File: src/rtl/control_word_sequencer.sv
// Control-word sequencer for the DE0 datapath test: debounces the push-buttons,
// records control words from the switches and replays them one step at a time.

module cws_debounce #(
    parameter int DEBOUNCE_CYCLES = 500000
) (
    input  logic clock,
    input  logic reset,
    input  logic raw,
    output logic press
);
    localparam int CNT_W = (DEBOUNCE_CYCLES > 1) ? $clog2(DEBOUNCE_CYCLES) : 1;

    logic             sync_a;
    logic             sync_b;
    logic             cand;
    logic             level;
    logic [CNT_W-1:0] cnt;

    // cand tracks the synchronised level; any change restarts the stability count
    always_ff @(posedge clock or negedge reset) begin
        if (!reset) begin
            sync_a <= 1'b0;
            sync_b <= 1'b0;
            cand   <= 1'b0;
            level  <= 1'b0;
            cnt    <= '0;
            press  <= 1'b0;
        end else begin
            sync_a <= raw;
            sync_b <= sync_a;
            press  <= 1'b0;
            if (sync_b != cand) begin
                cand <= sync_b;
                cnt  <= '0;
            end else if (cand != level) begin
                if (cnt == CNT_W'(DEBOUNCE_CYCLES - 1)) begin
                    level <= cand;
                    press <= cand;
                    cnt   <= '0;
                end else begin
                    cnt <= cnt + 1'b1;
                end
            end else begin
                cnt <= '0;
            end
        end
    end
endmodule

module control_word_sequencer #(
    parameter int CW_WIDTH        = 37,
    parameter int DEPTH           = 16,
    parameter int ADDR_W          = 4,
    parameter int DEBOUNCE_CYCLES = 500000
) (
    input  logic                clock,
    input  logic                reset,
    input  logic [CW_WIDTH-1:0] sw_cw,
    input  logic                btn_load,
    input  logic                btn_step,
    input  logic                mode_run,
    output logic [CW_WIDTH-1:0] control_word,
    output logic                step_en,
    output logic [ADDR_W:0]     seq_len,
    output logic [ADDR_W-1:0]   rd_ptr,
    output logic                full,
    output logic                wrapped
);
    typedef enum logic [1:0] {S_LOAD, S_RUN, S_ISSUE} state_t;

    state_t              state;
    state_t              ret_state;
    logic                load_p;
    logic                step_p;
    logic                mode_a;
    logic                mode_sync;
    logic                mem_we;
    logic [ADDR_W:0]     rd_next;
    logic [CW_WIDTH-1:0] mem [DEPTH];

    cws_debounce #(.DEBOUNCE_CYCLES(DEBOUNCE_CYCLES)) u_load_db (
        .clock (clock),
        .reset (reset),
        .raw   (btn_load),
        .press (load_p)
    );

    cws_debounce #(.DEBOUNCE_CYCLES(DEBOUNCE_CYCLES)) u_step_db (
        .clock (clock),
        .reset (reset),
        .raw   (btn_step),
        .press (step_p)
    );

    always_ff @(posedge clock or negedge reset) begin
        if (!reset) begin
            mode_a    <= 1'b0;
            mode_sync <= 1'b0;
        end else begin
            mode_a    <= mode_run;
            mode_sync <= mode_a;
        end
    end

    assign full    = (seq_len == (ADDR_W + 1)'(DEPTH));
    // A simultaneous step press wins over a load press
    assign mem_we  = (state == S_LOAD) && load_p && !step_p && !full;
    assign rd_next = {1'b0, rd_ptr} + 1'b1;

    // Storage carries no reset so it maps onto plain RAM
    always_ff @(posedge clock) begin
        if (mem_we) begin
            mem[seq_len[ADDR_W-1:0]] <= sw_cw;
        end
    end

    // ISSUE sits between the control-word update and step_en, giving a full setup cycle
    always_ff @(posedge clock or negedge reset) begin
        if (!reset) begin
            state        <= S_LOAD;
            ret_state    <= S_LOAD;
            control_word <= '0;
            step_en      <= 1'b0;
            seq_len      <= '0;
            rd_ptr       <= '0;
            wrapped      <= 1'b0;
        end else begin
            step_en <= 1'b0;
            wrapped <= 1'b0;
            case (state)
                S_LOAD: begin
                    if (step_p) begin
                        control_word <= sw_cw;
                        ret_state    <= S_LOAD;
                        state        <= S_ISSUE;
                    end else begin
                        if (mem_we) begin
                            seq_len <= seq_len + 1'b1;
                        end
                        if (mode_sync) begin
                            state  <= S_RUN;
                            rd_ptr <= '0;
                        end
                    end
                end
                S_RUN: begin
                    if (step_p && seq_len != '0) begin
                        control_word <= mem[rd_ptr];
                        if (rd_next == seq_len) begin
                            rd_ptr  <= '0;
                            wrapped <= 1'b1;
                        end else begin
                            rd_ptr <= rd_next[ADDR_W-1:0];
                        end
                        ret_state <= S_RUN;
                        state     <= S_ISSUE;
                    end else if (!mode_sync) begin
                        state <= S_LOAD;
                    end
                end
                S_ISSUE: begin
                    step_en <= 1'b1;
                    state   <= ret_state;
                end
                default: state <= S_LOAD;
            endcase
        end
    end
endmodule

File: config.mk
export PLATFORM = ihp-sg13g2
export DESIGN_NAME = control_word_sequencer
export DESIGN_NICKNAME = d
export VERILOG_FILES = /design/src/rtl/control_word_sequencer.sv
export SDC_FILE = /design/constraint.sdc
export NUM_CORES = 1
export LEC_CHECK = 0
export ABC_AREA = 1
export BUFFER_PORTS_ARGS = -buffer_cell sg13g2_buf_2
export CAP_MARGIN = 25
export CORE_MARGIN = 20
export CORE_UTILIZATION = 55
export DETAILED_ROUTE_END_ITERATION = 6
export HOLD_SLACK_MARGIN = 0.02
export PLACE_DENSITY_LB_ADDON = 0.15
export RECOVER_POWER = 25
export SYNTH_ARGS = -nofsm -noshare
export SYNTH_HDL_FRONTEND = slang
export SYNTH_SLANG_ARGS = --single-unit
File: constraint.sdc
create_clock -name clock -period 3.7 [get_ports clock]
set_clock_uncertainty 0.15 [all_clocks]
set_input_delay 0.555 -clock clock [delete_from_list [all_inputs] [get_ports clock]]
set_output_delay 0.555 -clock clock [all_outputs]
set_load 0.05 [all_outputs]
# After elaboration in Yosys (flattened, before gate mapping)
# Memory sizes are Yosys's and may differ from the RTL's.
# Cells that the tools add are included.
totals:
  in_bits: 42
  ff_bits: 102
  out_inout_bits: 49
  memories: 1
  ramBits: 592
  wordCells: 94
memory_table:
  columns: ["name", "words", "word_bits", "read_ports", "rd_clocked_by_memory_dff", "wr", "line", "rtl"]
  rows:
  - ["mem", 16, 37, 1, 0, 1, "80", "logic [CW_WIDTH-1:0] mem [DEPTH];"]
classes:
  eq_ne: 16
  n_addsub: 4
  n_mux: 34
  reduce_logical: 15
  n_bitwise: 3
op_table:
  columns: ["cell", "n"]
  rows:
  - ["$mux W19", 6]
  - ["$mux W37", 2]
  - ["$pmux W37 S2", 1]
  - ["$add A19 B1 Y19 const B", 2]
  - ["$eq A19 B19 Y1 const B", 2]
  - ["$mux W4", 4]
  - ["$mux W1", 12]
  - ["$mux W2", 6]
  - ["$reduce_and A3 Y1", 4]
  - ["$pmux W4 S2", 1]
  - ["$ne A2 B2 Y1 const B", 3]
  - ["$pmux W2 S3", 1]
  - ["$add A4 B1 Y5 const B", 1]
  - ["$add A5 B1 Y5 const B", 1]
  - ["$eq A5 B5 Y1", 1]
  - ["$eq A5 B5 Y1 const B", 1]
  - ["$reduce_bool A5 Y1", 1]
  - ["$logic_and A1 B1 Y1", 4]
  - ["$ne A1 B1 Y1", 4]
  - ["$pmux W2 S2", 1]
  - ["$reduce_and A4 Y1", 1]
  - ["$ne A3 B2 Y1 const B", 1]
  - ["$ne A3 B3 Y1 const B", 1]
  - ["$not A1 Y1", 3]
  - ["7 further kinds", 8]

# Longest topological paths before layout
# Gate-level depths: netlist of the first run.
depth:
  word_depth: 6
  depth_mapped: 13
  ltp_nobuf: 10

# Cells and area by module
# A second synthesis of the first run with hierarchy kept.
hier_totals:
  cells_unflattened: 3937
  area_unflattened_um2: 61248.5
by_module_without_submodules:
  columns: ["mod", "instances", "cells_per_inst", "seq_area_each_um2", "area_each_um2"]
  rows:
  - ["control_word_sequencer", 1, 3705, 31597.8, 57347.5]
  - ["cws_debounce", 2, 116, 1175.7, 1950.5]

# Worst setup path after synthesis of the first run
# No wires, ideal clock.
synth_path:
  path_type: "register to register"
  from: "register seq_len[2]"
  to: "register seq_len[4]"
  setup_slack_ps: 1624
  arrival_ps: 1799
  synth_period_minus_slack_ps: 2076
  path_stages_with_launch: 13
  path_cell_list: "dfrbpq_1 > buf_1 > nor2_1 > nand3_1 > nor2b_1 > nand3b_1 > buf_2 > nor3_1 > buf_2 > nand2_1 > buf_2 > buf_2 > xnor2_1"
synth_between:
  elab_chain_cells: 4
  elab_cells_between_ends: 5
synth_rtl:
  columns: ["element", "line", "rtl"]
  rows:
  - ["start, declared", "65", "output logic [ADDR_W:0] seq_len,"]
  - ["start signal, assigned", "139", "seq_len <= seq_len + 1'b1;"]
  - ["$eq A5 B5 Y1", "106", "assign full = (seq_len == (ADDR_W + 1)'(DEPTH));"]
  - ["named net full", "67", "output logic full,"]
  - ["$logic_not A1 Y1", "108", "assign mem_we = (state == S_LOAD) && load_p && !step_p && !full;"]
  - ["$logic_and A1 B1 Y1", "108", null]
  - ["$reduce_and A3 Y1 (no source line)", null, null]
# The timed path passes the listed nets, and every way through them passes these cells.
# A chain may end at the register's enable or synchronous reset.

# Worst setup path after layout of the first run
layout_path:
  from: "register seq_len[0]"
  to: "memory mem[7][25]"
layout_between:
  elab_chain_cells: 5
layout_rtl:
  columns: ["element", "line", "rtl"]
  rows:
  - ["$eq A5 B5 Y1", "106", null]
  - ["$logic_not A1 Y1", "108", null]
  - ["$logic_and A1 B1 Y1", "108", null]
  - ["$mux W1", "113", "if (mem_we) begin"]
  - ["$mux W1 (implied by the code)", "114", "mem[seq_len[ADDR_W-1:0]] <= sw_cw;"]
  - ["end, declared", "80", null]
# Several ways; a longest one is shown, not always the timed one.

==> flow_summary.toml, run 1 <==
[worst_setup_path]
cp.required_ns = 3.76
cp-start-kind = "register"
critical-path-slowest-cell = "nand2_1"
rr_endpoint = "mem[7][25]$_DFFE_PP_"
crit_path_max_incr_delay_ns = 0.40
crit_end = "mem[7][25]$_DFFE_PP_"
worstPathArrival_ns = 2.60
crit_fanout = 8
reg2regPathDepth = 10
endpoint_kind = "register"
critPathKind = "reg2reg"
cp_cell_sequence = "inv_1 -> nand3_1 -> nor2b_1 -> nand3b_1 -> nor3_1 -> nand2_1 -> buf_1 -> buf_1 -> buf_1 -> o21ai_1"
reg2reg_from = "seq_len[0]$_DFFE_PN0P_"
crit_path_start = "seq_len[0]$_DFFE_PN0P_"
path_common_cell = "buf_1"
r2r_slack_ns = 1.15

[place]
io_buffers = 90
dpl.hpwl_mm = 94.58
place_congestion = 0.5015

[power_and_ir_drop]
power_frac_comb_pct = 3.5
p_total_mw = 16.43
intPower_mw = 13.72
ir_drop_uv = 5164
power_frac_clock_pct = 40.7
sw_frac_of_total_pct = 16.47
seq_power_share_pct = 55.8
p_per_area_nw_per_um2 = 238.8
p_sw_mw = 2.707
p_leak_nw = 2603

[global_route]
globalRouteOverflowTotal = 0
grt_usage_pct = 12.14
grt_pass1_vias = 26400
antenna_found_initial = 0
grt_max_degree = 17
grt_pass1_wl_mm = 188.5

[floorplan]
ios = 91
die_x_um = 363.9
die_y_um = 363.9
fp-row-count = 84
nWellTaps = 0
coreArea_um2 = 102700
initial_core_util_pct = 56.16
dieArea_um2 = 132400

[sta]
worst_pin_slew_ns = 0.6208
maxSlewViolCount = 0
relSlewSlack_pct = 75.24
final.setup.tns_ns = 0
drv_fanout = 1
setup_viol = 0
rsz0062_at_grt = "no"
max_freq_ghz = 0.3924
min_period_ns = 2.549
finalCritPeriodShare_pct = 68.88
finalHoldViolCount = 0

[final_layout]
nets = 4492
utilization_pct = 67.00
drive_gt1_share_pct = 3.679
n_antenna_cell = 0
fillCellCount = 4996
area_delta_synth_final_pct = 19.30

[logic_synthesis]
synth_cells = 3508
synth_area_leaders = "dfrbpq_1 59%, o21ai_1 10%, nand2_1 9.2%"
synth.most_common_cell = "nand2_1"
synth.top_cell.area_share_pct = 58.85
yosys.area_share.simple_pct = 20.84
ys_types = 30
yosysSeqAreaShare_pct = 58.85
synthesis.area_per_instance_um2 = 16.44
synth_xor_area_share_pct = 0.2516
synth-compound-area-share_pct = 14.84
synth-seq-cells = 693
muxShareOfSynthArea_pct = 0.09436
synth_common_cells = "728 x nand2_1, 693 x dfrbpq_1, 653 x o21ai_1, 318 x nand3_1, 269 x nand2b_1"
synth_area_um2 = 57690
synth_comb_area_leader = "simple AND/OR/NAND/NOR gates"
yosys_warnings = 1
yosysTopAreaCell = "dfrbpq_1"
synth_ff_type = "dfrbpq_1"

[min_path]
hold_path.class = "reg2reg"

[clocking]
cts_hold_buf = 0
clock_path_buffers = 3
cts_tree = "built"
clk_pin_slew_ns = 0.02
cts_resized = 0
htreeDepth = 4
cts_buffers = 104
numClockSinks = 693
clk_latency_ns = 0.35
root_buffer = "buf_16"
postCtsSetupBuffers = 0

[status]
violations = "fanout limit"
outcome = "complete, but fails checks"

[drt]
vias = 26810
dr.pass1.iters = 5
drtIter0Drc = 1427
wl_mm = 125.3
avgRoutedWirePerCell_um = 28.10
drcViolationCount = 0
ant_nets = 0
avgViaCountPerCell = 6.013

[flow_run]
maxCapViolations = 0
-- worst min-delay path by stage --
stage                          startpoint                         end  slack (ns)  cells after the start
2_1_floorplan            mode_a$_DFF_PN0_         mode_sync$_DFF_PN0_        0.03                      0
3_3_place_gp   u_load_db.sync_a$_DFF_PN0_  u_load_db.sync_b$_DFF_PN0_        0.04                      0
3_5_place_dp             mode_a$_DFF_PN0_         mode_sync$_DFF_PN0_        0.04                      0
4_1_cts        u_load_db.sync_a$_DFF_PN0_  u_load_db.sync_b$_DFF_PN0_        0.04                      0
5_1_grt        u_load_db.sync_a$_DFF_PN0_  u_load_db.sync_b$_DFF_PN0_        0.04                      0
6_report       u_load_db.sync_a$_DFF_PN0_  u_load_db.sync_b$_DFF_PN0_        0.04                      0
-- power by group through the flow --
stage                     logic (mW)  clock network [mW]  registers [mW]
after detailed placement       0.562                   0            9.24
after global routing           0.639                6.97            9.17
final                          0.577                6.68            9.17
after global placement         0.565                   0            9.24
after CTS                      0.565                6.70            9.17
after floorplan                0.287                   0            9.23
-- per-stage QoR --
step | worst slack (ns) | instance area [um^2] | instances | hold slack, ns
final | 1.151 | 68820 | 4458 | 0.04197
after global routing | 0.9009 | 68820 | 4458 | 0.04235
after CTS | 1.161 | 68950 | 4458 | 0.04129
after detailed placement | 1.190 | 63800 | 4344 | 0.04043
after global placement | 1.341 | 63800 | 4344 | 0.03734
after floorplan | 1.624 | 61980 | 4099 | 0.03358
-- cell type report --
type,count,area [um^2],share of cell area [%]
Tie cell,592,4296,6.243
Inverter,106,578.8,0.8410
Multi-Input combinational cell,2401,20750,30.15
Sequential cell,693,33950,49.33
Clock buffer,114,5149,7.482
Timing Repair Buffer,552,4095,5.950
-- critical path, delay by kind of cell (launching register included) --
family | cells | cell delay (ns)
compound gates | 1 | 0.13
buf+inv | 4 | 0.73
simple gates | 5 | 1.15
flops | 1 | 0.25
-- sequential cells by signal, indices dropped and copies added (netlist names) --
signal            flops
control_word         37
mem                 592
mode_a                1
mode_sync             1
rd_ptr                4
ret_state             1
seq_len               5
state                 2
step_en               1
u_load_db.cand        1
u_load_db.cnt        19
u_load_db.level       1
u_load_db.press       1
u_load_db.sync_a      1
u_load_db.sync_b      1
u_step_db.cand        1
u_step_db.cnt        19
u_step_db.level       1
u_step_db.press       1
u_step_db.sync_a      1
u_step_db.sync_b      1
wrapped               1
-- per-layer routing --
layer | part of all wire [%] | global-route usage (%) | wire [um] | up-vias
Metal5 | 0.018 | 0 | 22 | -
Metal4 | 5.4 | 0.4796 | 6757 | 4
Metal3 | 44 | 19.11 | 54640 | 876
Metal2 | 51 | 30.11 | 63850 | 12250
Metal1 | - | - | - | 13680
-- layout by cell type, fill, tap and decap left out, types with 4 or more instances in the layout --
| cell | instances |
|---|---|
| nor3_1 | 51 |
| nand3_1 | 318 |
| nand3b_1 | 4 |
| buf_16 | 113 |
| nor2_1 | 69 |
| dfrbpq_1 | 693 |
| tiehi | 592 |
| a21o_1 | 12 |
| o21ai_1 | 653 |
| a221oi_1 | 13 |
| nand2b_1 | 269 |
| nor2b_1 | 8 |
| nand4_1 | 9 |
| xnor2_1 | 10 |
| nand2_1 | 728 |
| nor4_1 | 5 |
| inv_1 | 105 |
| buf_1 | 509 |
| buf_2 | 41 |
| a21oi_1 | 157 |
| a22oi_1 | 79 |
-- cell families after synthesis --
family          count (synthesis)
simple gates                 1473
compound gates                915
flops                         693
buf+inv                       413
xor+xnor                       10
mux                             3
other cells                     1
Power figures use the tool's default switching activity.
==> run 2, diff against run 1 <==
clock period = 2.6 ns   (was 3.7 ns; I/O delays follow)
==> run 2 against run 1 <==
Net effect:
- hold slack better by 0.0068 ns
- count of clock-buffer cells in the layout did not move
- largest power group unchanged
- global-route usage hardly changed
- the flow still finishes with violations (fanout limit)
- critical endpoint is now mem[8][29]$_DFFE_PP_
- highest routed layer unchanged
- first-iteration DRC count grew 13%
- routed wire length shrank 0.15%
- critical path type unchanged
- via count is 0.96% higher
==> flow_summary.toml, run 2 (same netlist as run 1, synthesis figures left out) <==
[status]
outcome = "complete, but fails checks"
violations = "fanout limit"

[floorplan]
die_x_um = 363.9
dieArea_um2 = 132400
die_y_um = 363.9
initial_core_util_pct = 56.16
fp-row-count = 84
coreArea_um2 = 102700
ios = 91
nWellTaps = 0

[final_layout]
fillCellCount = 4958
drive_gt1_share_pct = 5.226
n_antenna_cell = 0
largest_register_ffs = 592
area_delta_synth_final_pct = 20.59
regArea_um2 = 33950
multiInputGateArea_um2 = 20760
final_common_cell = "nand2_1"
final_cell_mix = "726 x nand2_1, 693 x dfrbpq_1, 653 x o21ai_1"
nets = 4550

[worst_setup_path]
r2r_slack_ns = 0.24
endpoint_kind = "register"
crit_path_start = "seq_len[2]$_DFFE_PN0P_"
cp.required_ns = 2.66
rr_endpoint = "mem[8][29]$_DFFE_PP_"
critPathKind = "reg2reg"
reg2regPathDepth = 9
reg2reg_from = "seq_len[2]$_DFFE_PN0P_"
cp-start-kind = "register"
crit_fanout = 8
worstPathArrival_ns = 2.42

[global_route]
grt_usage_pct = 12.17
antenna_found_initial = 0
grt_max_degree = 17
globalRouteOverflowTotal = 0
grt_pass1_wl_mm = 188.6
grt_pass1_vias = 26710

[power_and_ir_drop]
p_leak_nw = 2567
ir_drop_uv = 10990
p_per_area_nw_per_um2 = 336.9

[clocking]
clk_pin_slew_ns = 0.03
clock_path_buffers = 3
root_buffer = "buf_16"
cts_tree = "built"
numClockSinks = 693
postCtsSetupBuffers = 0
htreeDepth = 4
clk_latency_ns = 0.35
cts_buffers = 104

[sta]
rsz0062_at_grt = "no"
finalCritPeriodShare_pct = 90.94
setup_viol = 0
max_freq_ghz = 0.4229
drv_fanout = 1
min_period_ns = 2.364
worst_pin_slew_ns = 0.4375
relSlewSlack_pct = 82.55
finalHoldViolCount = 0
setup_slack_ns = 0.2356
final.setup.tns_ns = 0
maxSlewViolCount = 0

[drt]
avgRoutedWirePerCell_um = 27.70
ant_nets = 0
wl_mm = 125.1
vias = 27060
drcViolationCount = 0
avgViaCountPerCell = 5.993
dr.pass1.iters = 5
drtIter0Drc = 1616

[min_path]
hp-start = "mode_a$_DFF_PN0_"
whs_path_depth = 0
hold_path.class = "reg2reg"
hold_path_end = "mode_sync$_DFF_PN0_"

[place]
io_buffers = 90
place_congestion = 0.4944
pre_cts_ws_ns = 0.2949
dpl.hpwl_mm = 94.19

[flow_run]
maxCapViolations = 0
run 2: changes by cell type in the layout (fill, tap and decap cells not counted):
| cell | previous run | this run |
|---|---|---|
| buf_1 | 509 | 494 |
| buf_2 | 41 | 86 |
| nand2_1 | 728 | 726 |
| nand2_2 | 1 | 3 |
| dlygate4sd3_1 | 0 | 3 |
| buf_8 | 1 | 4 |
| buf_4 | 2 | 24 |
run 2: worst max-delay path, stage by stage (launching register included):
cell	delay [ns]
dfrbpq_1	0.23
nor2_1	0.13
nand3_1	0.08
nor2b_1	0.05
nand3b_1	0.25
nor3_1	0.36
nand2_1	0.41
buf_2	0.24
buf_1	0.18
o21ai_1	0.14
run 2: through the flow:
step | hold WS (ns) | power, mW | cells | instance area (um^2) | util (%)
finish | 0.04875 | 23.44 | 4516 | 69570 | 67.72
global route | 0.02540 | 23.95 | 4516 | 69570 | 67.72
CTS | 0.02531 | 23.47 | 4516 | 69690 | 67.85
detailed placement | 0.04515 | 13.98 | 4399 | 64500 | 62.79
global placement | 0.03905 | 13.98 | 4399 | 64500 | 62.79
floorplan | 0.03358 | 13.55 | 4099 | 61980 | -
run 2: timing repair:
item                                    4_1_cts  5_1_grt
endpoints found under the setup margin        0        5
endpoints found under the hold margin         3        0
hold buffers                                  3        0
resized for setup                             0        2
run 2: layout make-up:
type                            instances  area share [%]
Timing Repair Buffer                  610           6.948
Tie cell                              592           6.176
Inverter                              106          0.8320
Clock buffer                          114           7.402
Multi-Input combinational cell       2401           29.84
Sequential cell                       693           48.80
run 2: worst max path at each step:
stage                                        end  depth (start not counted)
after global routing       mem[11][17]$_DFFE_PP_                          9
after floorplan           seq_len[4]$_DFFE_PN0P_                         12
after detailed placement    mem[4][26]$_DFFE_PP_                          9
final                       mem[8][29]$_DFFE_PP_                          9
after CTS                   mem[4][26]$_DFFE_PP_                          9
after global placement     mem[14][17]$_DFFE_PP_                         10
run 2: per-layer routing:
| metal | vias up | wire length, um | track usage [%] |
|---|---|---|---|
| Metal5 | - | 100 | 0 |
| Metal4 | 8 | 6091 | 0.4444 |
| Metal3 | 783 | 54400 | 19.27 |
| Metal2 | 12500 | 64490 | 30.09 |
| Metal1 | 13780 | - | - |
run 2: power breakdown:
part / switching (mW) / internal, mW
registers: 0.00846 / 13.0
logic: 0.666 / 0.178
clock network: 3.21 / 6.33
total: 3.88 / 19.6
==> run 3, diff against run 2 <==
CELL_PAD_IN_SITES_DETAIL_PLACEMENT = 0   (was default)
CELL_PAD_IN_SITES_GLOBAL_PLACEMENT = 1   (was default)
CORE_ASPECT_RATIO = 0.5   (was default)
CORE_UTILIZATION = 50   (was 55)
RECOVER_POWER = default   (was 25)
==> run 3 against run 2 <==
Net effect:
- the run still ends with fanout limit unresolved
- largest cell class unchanged
- via count is 2.3% lower
- critical path type unchanged
- register-to-register slack lost 0.18 ns
- highest routed layer unchanged
- total power down 0.12%
==> flow_summary.toml, run 3 (same netlist as run 1, synthesis figures left out) <==
[status]
outcome = "complete, but fails checks"
violations = "fanout limit"

[sta]
max_freq_ghz = 0.3936
final.setup.tns_ns = 0
worst_pin_slew_ns = 0.5966
setup_viol = 0
finalCritPeriodShare_pct = 97.71
maxSlewViolCount = 0
finalHoldViolCount = 0
min_period_ns = 2.541
drv_fanout = 1
relSlewSlack_pct = 76.21
rsz0062_at_grt = "yes"

[clocking]
htreeDepth = 4
clock_path_buffers = 3
root_buffer = "buf_16"
cts_tree = "built"
clk_pin_slew_ns = 0.02
numClockSinks = 693
clk_latency_ns = 0.34
cts_buffers = 104

[worst_setup_path]
cp.required_ns = 2.65
reg2regPathDepth = 9
crit_fanout = 7
cp_cell_sequence = "inv_1 -> nand3_1 -> nor2b_1 -> nand3b_1 -> nor3_1 -> nand2_1 -> buf_1 -> buf_1 -> o21ai_1"
crit_path_max_incr_delay_ns = 0.38
crit_family = "simple AND/OR/NAND/NOR gates"
endpoint_kind = "register"
reg2reg_from = "seq_len[0]$_DFFE_PN0P_"
worstSetupPathDepth = 9
critical-path-slowest-cell = "nand2_1"
worstPathArrival_ns = 2.59
crit_path_start = "seq_len[0]$_DFFE_PN0P_"
path_buf_inv = 3
cp-start-kind = "register"
critPathKind = "reg2reg"
path_common_cell = "buf_1"

[floorplan]
dieArea_um2 = 145800
nWellTaps = 0
initial_core_util_pct = 51.28
die_x_um = 520.4
coreArea_um2 = 112500
die_y_um = 280.2
fp-row-count = 62
ios = 91

[drt]
drtIter0Drc = 1232
dr.pass1.iters = 5
drcViolationCount = 0
vias = 26430
ant_nets = 0
wl_mm = 126.3
avgRoutedWirePerCell_um = 28.02
avgViaCountPerCell = 5.862

[final_layout]
final_cell_mix = "727 x nand2_1, 693 x dfrbpq_1, 653 x o21ai_1"
nets = 4542
drive_gt1_share_pct = 6.278
area_delta_synth_final_pct = 20.65
fin_cells = 4508
n_antenna_cell = 0
final_common_cell = "nand2_1"
largest_register_ffs = 592
fillCellCount = 5786

[global_route]
antenna_found_initial = 0
globalRouteOverflowTotal = 0
grt_max_degree = 17
grt_pass1_vias = 27430
grt_usage_pct = 11.06
grt_pass1_wl_mm = 192.0

[flow_run]
maxCapViolations = 0

[power_and_ir_drop]
p_leak_nw = 3166
ir_drop_uv = 14450
p_per_area_nw_per_um2 = 336.3

[min_path]
hold_path.class = "reg2reg"
hp-start = "u_step_db.sync_a$_DFF_PN0_"
whs_path_depth = 0

[place]
placed_cells = 4390
io_buffers = 90
dpl.hpwl_mm = 94.44
place_congestion = 0.4712
==> run 3: changes by cell type in the layout (fill, tap and decap cells not counted), sizes merged <==
cell	change
buf	-9
dlygate4sd3	+1
==> run 3: worst reg2reg max path, delay by kind of cell, from the launching register on <==
family          cells  stage delay (ns)
buf+inv             3             0.62
flops               1             0.27
compound gates      1             0.12
simple gates        5             1.25
==> run 3: path summary, 6_finish.rpt <==
| path | endpoint | slack, ns |
|---|---|---|
| min reg2reg | u_step_db.sync_b$_DFF_PN0_ | 0.04 |
| min | u_step_db.sync_b$_DFF_PN0_ | 0.04 |
| min in group asynchronous | u_load_db.cnt[0]$_DFF_PN0_ | 0.12 |
| max | mem[6][25]$_DFFE_PP_ | 0.06 |
| max in group asynchronous | control_word[15]$_DFFE_PN0P_ | 1.47 |
| max reg2reg | mem[6][25]$_DFFE_PP_ | 0.06 |
==> run 3: cell type report <==
type                       count  area, um^2  area share [%]
sequential                   693       33950           48.78
multi-input combinational   2401       20790           29.87
clock buffer                 114        5149           7.398
timing repair buffer         602        4837           6.950
tie                          592        4296           6.173
inverter                     106       578.8          0.8316
==> run 3: layer usage <==
layer | vias to the layer above | routed length [um] | global-route usage, %
Metal1 | 13760 | - | -
Metal2 | 12190 | 61820 | 24.73
Metal3 | 470 | 61460 | 19.81
Metal4 | 6 | 3038 | 0.1771
Metal5 | - | 10 | 0
==> run 3: what timing repair did <==
action                     CTS  global route
hold buffers                 4             0
setup buffers                0             0
setup endpoints to repair    0            54
gates resized for setup      0             1
hold endpoints to repair     4             0
==> run 3: where the power goes <==
group          internal (mW)  total [mW]  switching (mW)
clock network           6.33        9.61            3.27
logic                  0.169       0.749           0.580
registers               13.0        13.1         0.00762
total                   19.5        23.4            3.86
==> run 3: stage by stage <==
step | setup WS (ns) | util [%] | total power [mW] | hold WS, ns | cell area [um^2]
final | 0.05941 | 61.87 | 23.41 | 0.04136 | 69600
after global routing | -0.06703 | 61.87 | 23.91 | 0.04447 | 69600
after CTS | 0.1452 | 61.87 | 23.43 | 0.03060 | 69600
after detailed placement | 0.1528 | 57.23 | 13.88 | 0.03477 | 64380
after global placement | 0.2067 | 57.23 | 13.88 | 0.03508 | 64380
after floorplan | 0.5240 | - | 13.55 | 0.03358 | 61980
